===== src/rtl/ahb_pkg.sv =====
// ----------------------------------------------------------------------------
// ahb_pkg
// Shared AHB-Lite definitions for the 64-bit slave front ends:
//   - HTRANS and HSIZE encodings
//   - data-phase state enum used by the SRAM controller
// ----------------------------------------------------------------------------
package ahb_pkg;

    localparam logic [1:0] HTRANS_IDLE   = 2'd0;
    localparam logic [1:0] HTRANS_BUSY   = 2'd1;
    localparam logic [1:0] HTRANS_NONSEQ = 2'd2;
    localparam logic [1:0] HTRANS_SEQ    = 2'd3;

    localparam logic [2:0] HSIZE_BYTE  = 3'd0;
    localparam logic [2:0] HSIZE_HALF  = 3'd1;
    localparam logic [2:0] HSIZE_WORD  = 3'd2;
    localparam logic [2:0] HSIZE_DWORD = 3'd3;

    typedef enum logic [1:0] {
        ST_IDLE    = 2'd0,  // no data phase pending
        ST_RD      = 2'd1,  // read data phase
        ST_WR      = 2'd2,  // write data phase, write commits this cycle
        ST_WR_HOLD = 2'd3   // write data phase extended by a read collision
    } ahb_state_e;

endpackage


===== src/rtl/ahb_byte_mask.sv =====
// ----------------------------------------------------------------------------
// ahb_byte_mask
// Combinational byte-lane mask for a 64-bit AHB data bus. The address is
// aligned down to the transfer size; sizes above a dword give an empty mask.
//   i_size  in  3  HSIZE
//   i_addr  in  3  HADDR[2:0]
//   o_mask  out 8  byte lane enables
// ----------------------------------------------------------------------------
module ahb_byte_mask
    import ahb_pkg::*;
(
    input  logic [2:0] i_size,
    input  logic [2:0] i_addr,
    output logic [7:0] o_mask
);

    always_comb begin
        o_mask = '0;
        case (i_size)
            HSIZE_BYTE:  o_mask = 8'h01 << i_addr;
            HSIZE_HALF:  o_mask = 8'h03 << {i_addr[2:1], 1'b0};
            HSIZE_WORD:  o_mask = 8'h0F << {i_addr[2], 2'b00};
            HSIZE_DWORD: o_mask = 8'hFF;
            default:     o_mask = '0;
        endcase
    end

endmodule


===== src/rtl/ahb_ram_1024x64_ctrl.sv =====
// ----------------------------------------------------------------------------
// ahb_ram_1024x64_ctrl
// AHB-Lite slave driving a single-port 1024x64 byte-writable SRAM.
// Zero-wait reads and writes; one wait state when a read address phase meets
// a write data phase on the shared RAM port.
//   HCLK/HRESETn           clock, synchronous active-low reset
//   HSEL/HADDR/HTRANS/     AHB-Lite address phase
//   HWRITE/HSIZE/HREADY
//   HWDATA                 write data (data phase)
//   HREADYOUT/HRESP/HRDATA slave response; HRDATA is the RAM output
//   ram_en/ram_we/ram_a/   RAM macro port
//   ram_di/ram_do
// ----------------------------------------------------------------------------
module ahb_ram_1024x64_ctrl
    import ahb_pkg::*;
#(
    parameter int AW = 13
) (
    input  logic          HCLK,
    input  logic          HRESETn,
    input  logic          HSEL,
    input  logic [31:0]   HADDR,
    input  logic [1:0]    HTRANS,
    input  logic          HWRITE,
    input  logic [2:0]    HSIZE,
    input  logic [63:0]   HWDATA,
    input  logic          HREADY,
    output logic          HREADYOUT,
    output logic          HRESP,
    output logic [63:0]   HRDATA,
    output logic          ram_en,
    output logic [7:0]    ram_we,
    output logic [AW-4:0] ram_a,
    output logic [63:0]   ram_di,
    input  logic [63:0]   ram_do
);

    ahb_state_e    r_state;
    ahb_state_e    w_state_nxt;
    logic [AW-4:0] r_wr_addr;
    logic [7:0]    r_wr_mask;
    logic [7:0]    w_mask;
    logic          w_accept;
    logic          w_rd_present;
    logic          w_rd_accept;
    logic          w_collide;
    logic          w_unused_bits;

    // High address bits alias; HTRANS[0] only separates NONSEQ from SEQ.
    assign w_unused_bits = ^{HADDR[31:AW], HTRANS[0]};

    ahb_byte_mask u_mask (
        .i_size (HSIZE),
        .i_addr (HADDR[2:0]),
        .o_mask (w_mask)
    );

    assign w_accept     = HSEL & HTRANS[1] & HREADY;
    assign w_rd_accept  = w_accept & ~HWRITE;
    // Collision is judged without HREADY: our own HREADYOUT is what drops it.
    assign w_rd_present = HSEL & HTRANS[1] & ~HWRITE;
    assign w_collide    = (r_state == ST_WR) & w_rd_present;

    assign HREADYOUT = ~w_collide;
    assign HRESP     = 1'b0;
    assign HRDATA    = ram_do;

    always_comb begin
        if (w_collide) begin
            w_state_nxt = ST_WR_HOLD;
        end else if (w_accept) begin
            w_state_nxt = HWRITE ? ST_WR : ST_RD;
        end else begin
            w_state_nxt = ST_IDLE;
        end
    end

    always_ff @(posedge HCLK) begin
        if (!HRESETn) begin
            r_state   <= ST_IDLE;
            r_wr_addr <= '0;
            r_wr_mask <= '0;
        end else begin
            r_state <= w_state_nxt;
            if (w_accept && HWRITE) begin
                r_wr_addr <= HADDR[AW-1:3];
                r_wr_mask <= w_mask;
            end
        end
    end

    // Pending write owns the port; otherwise a read address phase goes
    // straight to the RAM so its data is ready in the next cycle.
    always_comb begin
        ram_en = 1'b0;
        ram_we = '0;
        ram_a  = HADDR[AW-1:3];
        ram_di = HWDATA;
        if (!HRESETn) begin
            ram_en = 1'b0;
        end else if (r_state == ST_WR) begin
            ram_en = 1'b1;
            ram_we = r_wr_mask;
            ram_a  = r_wr_addr;
        end else if (w_rd_accept) begin
            ram_en = 1'b1;
        end
    end

endmodule


===== config.mk =====
export PLATFORM = ihp-sg13g2
export DESIGN_NAME = ahb_ram_1024x64_ctrl
export DESIGN_NICKNAME = d
export VERILOG_FILES = /design/src/rtl/ahb_pkg.sv /design/src/rtl/ahb_byte_mask.sv /design/src/rtl/ahb_ram_1024x64_ctrl.sv
export SDC_FILE = /design/constraint.sdc
export NUM_CORES = 1
export LEC_CHECK = 0
export BUFFER_PORTS_ARGS = -buffer_cell sg13g2_buf_2
export CAP_MARGIN = 15
export CORE_ASPECT_RATIO = 1.4
export CORE_MARGIN = 20
export CORE_UTILIZATION = 32
export CTS_BUF_LIST = sg13g2_buf_2
export DETAILED_ROUTE_END_ITERATION = 10
export PLACE_DENSITY = 0.84
export SKIP_CTS_REPAIR_TIMING = 1
export SLEW_MARGIN = 30
export SYNTH_ARGS = -nofsm -noshare
export SYNTH_HDL_FRONTEND = slang
export SYNTH_HIERARCHICAL = 1
export SYNTH_SLANG_ARGS = --single-unit

===== constraint.sdc =====
create_clock -name HCLK -period 0.9 [get_ports HCLK]
set_input_delay 0.135 -clock HCLK [delete_from_list [all_inputs] [get_ports HCLK]]
set_output_delay 0.135 -clock HCLK [all_outputs]
set_load 0.005 [all_outputs]

* Word level (Yosys, flattened, before mapping)
Index checks and enable logic that the tools add are counted.
** Operators by class
- Equality and inequality tests :: 4
- Bitwise gates (word level) :: 7
- Muxes and demuxes :: 11
- Reduce and logical (&&, ||, !) cells :: 2
- Shift operators :: 3
** Operators by type and width (count)
- $pmux W8 S4 :: 1
- $mux W10 :: 2
- $mux W8 :: 2
- $shl A1 B3 Y8 const A :: 1
- $shl A2 B3 Y8 const A :: 1
- $shl A4 B3 Y8 const A :: 1
- $eq A3 B2 Y1 const B :: 2
- $mux W2 :: 3
- $and A1 B1 Y1 :: 5
- $eq A3 B1 Y1 const B :: 1
- $logic_not A3 Y1 :: 1
- $mux W1 :: 3
- $eq A2 B2 Y1 const B :: 1
- $not A1 Y1 :: 2
- $logic_and A1 B1 Y1 :: 1
** Storage, ports and cells
- Logic and storage cells :: 30
- Bits in registers :: 20
- Bits of input ports :: 170
- Output and inout port bits :: 149

* Logic depth before layout (Yosys ltp)
Gate-level depths: netlist of run 1.
- Depth after elaboration :: 6
- Mapped depth :: 5
- Depth with buffers taken out :: 5

* By module
Netlist of run 1, hierarchy kept.
** By module, submodules not included
- ahb_ram_1024x64_ctrl :: seq. area each 979.8 µm², instances 1, cells an instance 246, area an instance 2968.4 µm²
- ahb_byte_mask :: seq. area each 0.0 µm², instances 1, cells an instance 20, area an instance 185.1 µm²

* Least setup slack after synthesis of run 1
OpenSTA, ideal clock, no wires.
- Kind :: flip-flop to output port
- Start point :: reg r_state[0]
- End point :: out ram_a[1]
- Data required time :: 0.765 ns
- Arrival :: 0.566 ns
- Cell stages (with the launch flop) :: 5
- Path slack :: 0.199 ns
- Path buffers :: 2
- Cells stage by stage :: dfrbpq_1 -> nand3b_1 -> buf_4 -> buf_16 -> mux2_1
** Between the ends
- Cells in the longest elaborated chain, start to end :: 3
** RTL lines
- start, declared :: RTL line ahb_ram_1024x64_ctrl.sv:38 : ahb_state_e r_state;
- start signal, assigned :: RTL line ahb_ram_1024x64_ctrl.sv:84 : r_state <= w_state_nxt;
- $eq A2 B2 Y1 :: RTL line ahb_ram_1024x64_ctrl.sv:101 : end else if (r_state == ST_WR) begin
- $mux W10 :: RTL line ahb_ram_1024x64_ctrl.sv:101
- $mux W10 :: RTL line ahb_ram_1024x64_ctrl.sv:99 : if (!HRESETn) begin
- end, declared :: RTL line ahb_ram_1024x64_ctrl.sv:33 : output logic [AW-4:0] ram_a,
Every way passes these cells.

* Final worst setup path of run 1
- Start point :: reg r_state[0]
- End point :: out ram_a[8]
The elaborated chain is that of the path after synthesis.

==> results of run 1 <==
## metrics by stage
step	utilization, %	worst slack (ns)
floorplan	-	0.199
global placement	28.5	0.0205
detailed placement	28.5	-0.00549
CTS	28.9	-0.232
global route	29.8	-0.212
finish	29.8	-0.122
## logic make-up after synthesis
group	count (synthesis)	share of synthesized area, %
buffers and inverters	143	36.7
DFF	20	31.1
and+or+nand+nor	64	17.4
AOI/OAI and AO/OA	26	7.94
other	2	0.460
muxes	11	6.39
## flip-flops by register name, summed over array words and instances (netlist names)
name and count:
r_wr_mask 8, r_wr_addr 10, r_state 2
## layout by cell type, fill, tap and decap left out
cell type / instances
a21o_1: 1
a21oi_1: 2
a21oi_2: 2
and2_1: 14
and2_2: 1
buf_1: 10
buf_16: 1
buf_2: 48
buf_4: 3
buf_8: 3
dfrbpq_1: 19
dfrbpq_2: 1
inv_1: 3
mux2_1: 10
mux2_2: 1
nand2_1: 20
nand2_2: 1
nand2b_1: 2
nand3_1: 18
nand3b_1: 1
nand4_1: 1
nor2_1: 2
nor2b_1: 3
o21ai_1: 21
or2_2: 1
tiehi: 20
tielo: 1
## worst paths after layout
check	startpoint	endpoint	slack [ns]	cells past startpoint
max	r_state[0]	ram_a[8]	-0.12	5
min	HSEL	r_state[1]	0.10	3
max reg2reg	r_state[1]	r_state[1]	0.14	5
min reg2reg	r_wr_mask[0]	r_wr_mask[0]	0.29	2
## cell type report
cell class	count	area share [%]
sequential	20	34.8
timing repair buffer	60	22.1
clock buffer	5	1.61
inverter	3	0.579
multi-input combinational	101	35.6
tie	21	5.40
## worst max-delay path, stage by stage, from the launching register on
cell	delay, ns
dfrbpq_1	0.19
nand3b_1	0.07
buf_4	0.11
buf_16	0.08
mux2_1	0.15
buf_2	0.08
## synthesized netlist by cell type, drive strengths merged
cell type / instances / share of area [%]
nand2b: 2 / 0.58
nand3: 18 / 5.2
buf: 140 / 36
inv: 3 / 0.52
tiehi: 1 / 0.23
a21o: 1 / 0.40
a21oi: 4 / 1.5
nand3b: 1 / 0.40
and2: 15 / 4.3
dfrbpq: 20 / 31
nor2b: 3 / 0.86
tielo: 1 / 0.23
or2: 1 / 0.35
nand2: 21 / 4.9
o21ai: 21 / 6.0
nand4: 1 / 0.35
nor2: 2 / 0.46
mux2: 11 / 6.4
## power breakdown
group	internal, W	switching, W
Combinational	0.0000932	0.0000895
Sequential	0.00121	0.00000454
Clock	0.000111	0.000186
Total	0.00142	0.000280
## routing by layer
metal   track usage, %  vias to the layer above  wire [µm]
Metal5               0                        -          0
Metal4            1.44                        0        341
Metal3            4.79                       70       2010
Metal2            10.4                      536       3260
Metal1               -                      602          -
==> flow_summary.yaml, run 1 <==
synthesis:
  ys_seq_area_share_pct: 31.1
  avgSynthCellArea_um2: 11.9
  syn-cell-area_um2: 3150
  netlist-cell-type-count: 25
  synth-warning-count: 4
  synth_cells: 266
  synth_seq_cells: 20
grt:
  grt_first_pass_wirelength_um: 8240
  grt_overflow: 0
  grtUsageTotal_pct: 3.89
  antenna_found_initial: 0
  grt_pass1_vias: 1266
  grt_start_max_net_pins: 9
timing:
  fin_ws_ns: -0.122
  setup_viol: 19
  final_max_slew_viol_count: 0
  slew_headroom_pct: 94.6
  finalHoldViolCount: 0
  rsz0062_at_grt: "yes"
  tns_ns: -2.11
  worst_pin_slew_ns: 0.135
  fmax_mhz: 978
  period_share_pct: 114
  clock_skew_ns: 0.00000591
  fin_crit_ns: 1.02
  drv_fanout: 0
  fin_hold_ws_ns: 0.103
placement:
  hpwl_um: 4630
  dp.cells: 202
  portBuffers: 41
  gp_congestion: 0.498
  placed_area_um2: 2700
pwr:
  p_total_w: 0.00170
  total_leakage_power_nw: 425
  ir_worst_vdd_mv: 2.89
  power_density_nw_per_um2: 602
clocking:
  clock-sinks: 20
  cts_buffers: 5
  clock_latency_ns: 0.19
  cts_tree: "done"
  htree_levels: 2
  clockRootBuffer: "buf_2"
  clk_pin_slew_ns: 0.06
  cts_buffer_depth: 2
final_layout:
  fin_cells: 210
  nNetsFinal: 382
  areaGrowthSynthToFinish_pct: -10.5
  register_area_um2: 982
  n_fill_cell: 660
  multi_input_area_um2: 1000
  layout-drive-gt1-share_pct: 29.5
  design_area_um2: 2820
  num_antenna_cells: 0
worst_setup_path:
  critPathKind: "reg2out"
  end_kind: "primary output"
  worstPathRequired_ns: 0.76
  arrival_ns: 0.89
  critPathLaunchType: "flop"
  cp_max_fo: 8
die:
  fp.dieW_um: 124
  tapCellCount: 0
  die_height_um: 157
  initial_core_util_pct: 33.3
  dieArea_um2: 19500
  ios: 319
  coreArea_um2: 9470
  num_rows: 30
routing:
  wire_per_inst_um: 26.7
  via_per_inst: 5.75
  dr_total_vias: 1208
  drtPass1Iterations: 4
  drtIter0Drc: 70
  drc_errors: 0
  routed_wl_um: 5610
  drtAntennaViolNets: 0
run_status:
  failed_checks: "setup timing"
  outcome: "finished with violations"
min_path:
  hold_class: "in2reg"
job:
  cap_violations: 0
Note: power is estimated with default switching activity, not from simulation.
==> run 2: changes to the inputs <==
--- a/config.mk
+++ b/config.mk
@@ -9,7 +9,7 @@
 export CAP_MARGIN = 15
 export CORE_ASPECT_RATIO = 1.4
 export CORE_MARGIN = 20
-export CORE_UTILIZATION = 32
+export CORE_UTILIZATION = 31
 export CTS_BUF_LIST = sg13g2_buf_2
 export DETAILED_ROUTE_END_ITERATION = 10
 export PLACE_DENSITY = 0.84
@@ -17,5 +17,4 @@
 export SLEW_MARGIN = 30
 export SYNTH_ARGS = -nofsm -noshare
 export SYNTH_HDL_FRONTEND = slang
-export SYNTH_HIERARCHICAL = 1
 export SYNTH_SLANG_ARGS = --single-unit
==> run 2 against run 1 <==
Effect of this change:
- clock skew hardly changed
- highest routed layer unchanged
- the flow still finishes with violations (setup timing)
- design area is 6.2% lower
- non-clock buffer count is 10 lower
- final cell count is 13% lower
- combinational power is 11% lower
- largest power group unchanged
- global-route usage is 0.38 points lower
==> flow_summary.yaml, run 2 <==
run_status:
  outcome: "finished with violations"
  failed_checks: "setup timing"
synthesis:
  yosysTopAreaCell: "dfrbpq_1"
  synth_top_area_share_pct: 32.8
  synth-warning-count: 1
  netlist-cell-type-count: 24
  synth_commonest_cells: "buf_1 (134), dfrbpq_1 (20), and2_1 (19), mux2_1 (18)"
  synth.top_cells.by_area: "dfrbpq_1 (33%), buf_1 (33%), mux2_1 (11%)"
  synth_seq_cells: 20
  synth_top_flop_cell: "dfrbpq_1"
  synth_most_common_cell: "buf_1"
  syn-cell-area_um2: 2990
  ys_seq_area_share_pct: 32.8
  synth_cells: 245
  avgSynthCellArea_um2: 12.2
min_path:
  whs_path_depth: 3
  worstHoldStart: "HSEL"
  min_to: "r_state[1]"
  hold_class: "in2reg"
clocking:
  cts_tree: "done"
  clock_latency_ns: 0.20
  cts_buffer_depth: 2
  clk_pin_slew_ns: 0.07
  cts_buffers: 5
  htree_levels: 2
  clock-sinks: 20
  clockRootBuffer: "buf_2"
worst_setup_path:
  crit_slowest_cell: "dfrbpq_1"
  path_depth: 4
  critPathLaunchType: "flop"
  path_cells: "nand3b_1, buf_4, mux2_1, buf_2"
  crit_family: "buffers and inverters"
  critPathKind: "reg2out"
  arrival_ns: 0.91
  rr_worst_depth: 4
  worstPathRequired_ns: 0.76
  cp_max_fo: 7
  r2r_start: "r_state[0]"
  r2r_setup_slack_ns: 0.12
  r2r_end: "r_state[1]"
  cp.buffers_inverters: 2
  end_kind: "primary output"
  max_stage_delay_ns: 0.19
routing:
  via_per_inst: 5.98
  drtAntennaViolNets: 0
  drtIter0Drc: 38
  routed_wl_um: 5020
  drtPass1Iterations: 5
  drc_errors: 0
  wire_per_inst_um: 27.4
  routed-wl-metal4_um: 276
  dr_total_vias: 1094
  wl_metal3_um: 2160
  drt-metal2-wl_um: 2590
final_layout:
  layout-drive-gt1-share_pct: 30.6
  final_cell_mix: "buf_2 (46), dfrbpq_1 (20), tiehi (20), mux2_1 (18), and2_1 (18)"
  nNetsFinal: 355
  layout_commonest_cell: "buf_2"
  largest_reg_flops: 10
  fin_util_pct: 28.3
  regMostFlops: "r_wr_addr"
  num_antenna_cells: 0
  reg.largest.list: "r_wr_addr (10), r_wr_mask (8), r_state (2)"
  areaGrowthSynthToFinish_pct: -11.5
timing:
  final_max_slew_viol_count: 0
  rsz0062_at_grt: "yes"
  slew_headroom_pct: 92.2
  fmax_mhz: 953
  fin_ws_ns: -0.149
  setup_viol: 19
  worst_pin_slew_ns: 0.195
  fin_hold_ws_ns: 0.132
  finalHoldViolCount: 0
  drv_fanout: 0
  clock_skew_ns: 0.000131
  fin_crit_ns: 1.05
  period_share_pct: 117
grt:
  grt_pass1_vias: 1092
  antenna_found_initial: 0
  grt_start_max_net_pins: 9
  grtUsageTotal_pct: 3.51
  grt_overflow: 0
  grt_first_pass_wirelength_um: 7140
die:
  ios: 319
  coreArea_um2: 9360
  tapCellCount: 0
  initial_core_util_pct: 31.9
  dieArea_um2: 19200
  num_rows: 30
  die_height_um: 156
  fp.dieW_um: 123
pwr:
  power_density_nw_per_um2: 637
  ir_worst_vdd_mv: 4.37
  total_leakage_power_nw: 430
placement:
  portBuffers: 41
  hpwl_um: 4170
  gp_congestion: 0.515
job:
  cap_violations: 0
## run 2: changes by cell type in the layout (fill, tap and decap cells not counted), moves of 2 or more
cell     before  now
buf_1        10    6
buf_2        48   46
buf_8         3    1
nand4_1       1    3
nand3_1      18    4
inv_1         3    0
a21oi_1       2    9
mux2_2        1    3
nand2_1      20    5
or2_1         0    2
and2_1       14   18
o21ai_1      21    9
mux2_1       10   18
## run 2: metal layers
layer	GRT usage [%]	vias up	part of all wire, %
Metal5	0	-	0
Metal4	0.931	0	5.5
Metal3	5.39	61	43
Metal2	8.25	499	51
Metal1	-	534	-
## run 2: cells by family (layout without fill, tap and decap cells)
logic type	after synthesis	count (layout)	synth area share, %
mux	21	21	12.9
flops	20	20	32.8
buf+inv	136	55	33.3
compound gates	20	20	6.43
other cells	2	21	0.485
simple gates	46	46	14.1
## run 2: final cells by class
cell class | count | area, µm²
multi-input combinational | 87 | 1000
clock buffer | 5 | 45.4
timing repair buffer | 50 | 468
sequential | 20 | 980
tie | 21 | 152
fill | 648 | 6720
## run 2: worst max-delay path by stage
stage                              end  startpoint
after floorplan           r_wr_addr[0]      HREADY
after global placement    r_wr_addr[6]      HWRITE
after detailed placement  r_wr_addr[0]      HWRITE
after CTS                     ram_a[4]  r_state[0]
after global routing          ram_a[4]  r_state[0]
final                         ram_a[4]  r_state[0]
## run 2: stage by stage
step	setup TNS [ns]	instance area [µm²]	power [W]	std cells	setup WS, ns
2_1_floorplan	0	3130	0.00146	264	0.0956
3_3_place_gp	0	2600	0.00141	178	0.0254
3_5_place_dp	0	2600	0.00141	178	0.0112
4_1_cts	-3.00	2650	0.00170	183	-0.173
5_1_grt	-3.88	2650	0.00175	183	-0.232
6_report	-2.17	2650	0.00169	183	-0.149
## run 2: worst reg2reg max path, stage delays in order (launching register included)
cell	delay [ns]
dfrbpq_1	0.19
nand3b_1	0.16
buf_1	0.13
mux2_2	0.14
nor2_1	0.06
## run 2: power breakdown
group / switching [W] / internal [W] / total [W]
combinational: 0.0000773 / 0.0000842 / 0.000162
clock: 0.000186 / 0.000111 / 0.000297
sequential: 0.00000614 / 0.00122 / 0.00123
total: 0.000269 / 0.00142 / 0.00169
==> run 3: changes to the inputs <==
--- a/config.mk
+++ b/config.mk
@@ -5,14 +5,15 @@
 export SDC_FILE = /design/constraint.sdc
 export NUM_CORES = 1
 export LEC_CHECK = 0
+export ABC_AREA = 1
 export BUFFER_PORTS_ARGS = -buffer_cell sg13g2_buf_2
 export CAP_MARGIN = 15
 export CORE_ASPECT_RATIO = 1.4
 export CORE_MARGIN = 20
-export CORE_UTILIZATION = 31
+export CORE_UTILIZATION = 32
 export CTS_BUF_LIST = sg13g2_buf_2
 export DETAILED_ROUTE_END_ITERATION = 10
-export PLACE_DENSITY = 0.84
+export PLACE_DENSITY = 0.83
 export SKIP_CTS_REPAIR_TIMING = 1
 export SLEW_MARGIN = 30
 export SYNTH_ARGS = -nofsm -noshare
==> run 3 against run 2 <==
Effect of this change:
- the run still ends with setup timing unresolved
- design area is 11% higher
- first-iteration DRC count is 58% higher
- sequential cell count stayed put
- critical path depth is 3 higher
- non-clock buffer count is 13 higher
- global-route usage is 0.27 points higher
- area after synthesis is 3.3% higher
- sequential share of layout area is 3.7 points lower
- register-to-register slack better by 0.09 ns
- total power is 1.6% higher
- routed wire length is 12% higher
- critical endpoint is now ram_a[0]
- highest routed layer unchanged
==> flow_summary.yaml, run 3 <==
final_layout:
  fin_cells: 247
  reg.largest.list: "r_wr_addr (10), r_wr_mask (8), r_state (2)"
  layout-drive-gt1-share_pct: 28.7
  layout_commonest_cell: "buf_2"
  regMostFlops: "r_wr_addr"
  areaGrowthSynthToFinish_pct: -4.70
  num_antenna_cells: 0
  nNetsFinal: 419
  final_cell_mix: "buf_2 (50), nor2_1 (31), inv_1 (22)"
  largest_reg_flops: 10
  n_fill_cell: 645
timing:
  slew_headroom_pct: 93.5
  drv_fanout: 0
  period_share_pct: 116
  fmax_mhz: 957
  clock_skew_ns: 0.0000629
  fin_hold_ws_ns: 0.126
  tns_ns: -2.01
  worst_pin_slew_ns: 0.163
  rsz0062_at_grt: "yes"
  fin_crit_ns: 1.04
  final_max_slew_viol_count: 0
  setup_viol: 19
  finalHoldViolCount: 0
  fin_ws_ns: -0.144
job:
  cap_violations: 0
pwr:
  power.switching_w: 0.000290
  p_comb_share_pct: 10.4
  p_clk_share_pct: 17.3
  power.internal_w: 0.00142
  switching_share_pct: 17.0
  power_density_nw_per_um2: 582
  seqPwrFrac_pct: 72.2
  total_leakage_power_nw: 411
  ir_worst_vdd_mv: 2.49
grt:
  grt_first_pass_wirelength_um: 8060
  grt_start_max_net_pins: 9
  antenna_found_initial: 0
  grt_overflow: 0
  grtUsageTotal_pct: 3.78
  grt_pass1_vias: 1365
min_path:
  min_to: "r_wr_addr[2]"
  worstHoldStart: "HADDR[5]"
  whs_path_depth: 3
  hold_class: "in2reg"
routing:
  drtIter0Drc: 60
  drtAntennaViolNets: 0
  drc_errors: 0
  dr_total_vias: 1368
  wire_per_inst_um: 22.8
  routed_wl_um: 5630
  drtPass1Iterations: 4
  via_per_inst: 5.54
worst_setup_path:
  r2r_start: "r_state[1]"
  end_kind: "primary output"
  r2r_end: "r_state[1]"
  worstPathRequired_ns: 0.76
  path_cells: "nor2b_2, nand2_2, buf_8, buf_8, nor2_1, a21oi_1, buf_2"
  rr_worst_depth: 5
  critPathKind: "reg2out"
  critPathMostFrequentCell: "buf_8"
  r2r_setup_slack_ns: 0.21
  cp_max_fo: 8
  crit_slowest_cell: "dfrbpq_1"
  max_stage_delay_ns: 0.18
  critPathLaunchType: "flop"
  arrival_ns: 0.91
clocking:
  cts_tree: "done"
  cts_buffers: 5
  clk_pin_slew_ns: 0.06
  clock-sinks: 20
  htree_levels: 2
  cts_buffer_depth: 2
  clock_latency_ns: 0.19
  clockRootBuffer: "buf_2"
die:
  num_rows: 30
  fp.dieW_um: 123
  dieArea_um2: 19200
  tapCellCount: 0
  initial_core_util_pct: 33.0
  coreArea_um2: 9360
  die_height_um: 156
  ios: 319
run_status:
  outcome: "finished with violations"
  failed_checks: "setup timing"
placement:
  hpwl_um: 4630
  portBuffers: 41
  dp.cells: 237
  gp_congestion: 0.520
synthesis:
  ys_seq_area_share_pct: 31.7
  synth-warning-count: 1
  synth_top_area_share_pct: 31.7
  avgSynthCellArea_um2: 10.4
  synth_commonest_cells: "buf_1 (133), nor2_1 (35), a21oi_1 (24), inv_1 (22), dfrbpq_1 (20)"
  yosysTopAreaCell: "dfrbpq_1"
  netlist-cell-type-count: 16
  synth.top_cells.by_area: "dfrbpq_1 (32%), buf_1 (31%), nor2_1 (8.2%)"
  synth_most_common_cell: "buf_1"
  synth_cells: 297
  syn-cell-area_um2: 3090
  synth_top_flop_cell: "dfrbpq_1"
  synth_seq_cells: 20
run 3: cell types whose count changed after synthesis, moves of 3 or more:
cell     delta
o21ai_1     +8
mux2_2      -3
nor2_1     +32
nor2b_1     +6
nor3_1      +3
inv_1      +22
mux2_1     -18
nand4_1     -3
and2_1     -19
a21oi_1    +15
nand2_1     +9
nand3_1     +5
run 3: cell families after synthesis:
kind of cell | synth area share [%]
flops | 31.7
simple gates | 19.3
other cells | 0.470
buf+inv | 36.5
compound gates | 12.0
run 3: layer usage:
metal	vias up	wire (µm)	GRT usage, %
Metal1	687	-	-
Metal2	596	2840	8.13
Metal3	85	2390	6.01
Metal4	0	400	1.48
Metal5	-	0	0
run 3: how the worst max path moves through the flow:
stage | endpoint | slack (ns) | from | cells after the start
floorplan | r_wr_addr[0] | 0.18 | HTRANS[1] | 5
global placement | r_wr_addr[0] | 0.02 | HTRANS[1] | 7
detailed placement | ram_a[6] | -0.02 | r_state[1] | 7
CTS | ram_a[6] | -0.25 | r_state[1] | 7
global route | ram_a[3] | -0.23 | r_state[1] | 7
finish | ram_a[0] | -0.14 | r_state[1] | 7
run 3: critical path, delay by kind of cell (launching register included):
kind	cells	cell delay, ns
buf+inv	3	0.26
flops	1	0.18
simple gates	3	0.23
compound gates	1	0.04
run 3: metrics by stage:
step,total power (W),instance area [µm²],setup slack [ns],utilization [%]
after floorplan,0.00148,3230,0.184,-
after global placement,0.00142,2770,0.0192,29.6
after detailed placement,0.00143,2770,-0.0179,29.6
after CTS,0.00172,2810,-0.252,30.1
after global routing,0.00178,2940,-0.229,31.4
final,0.00171,2940,-0.144,31.4
run 3: power by group through the flow:
stage          clock (W)  combinational (W)  sequential, W
2_1_floorplan          0           0.000223        0.00126
3_3_place_gp           0           0.000166        0.00126
3_5_place_dp           0           0.000171        0.00126
4_1_cts         0.000316           0.000171        0.00123
5_1_grt         0.000346           0.000200        0.00123
6_report        0.000296           0.000179        0.00124
run 3: final cells by class:
class | count | area [µm²] | share of cell area (%)
inverter | 22 | 120 | 4.07
tie | 21 | 152 | 5.18
clock buffer | 5 | 45.4 | 1.54
multi-input combinational | 116 | 1030 | 34.8
timing repair buffer | 63 | 621 | 21.1
sequential | 20 | 980 | 33.3
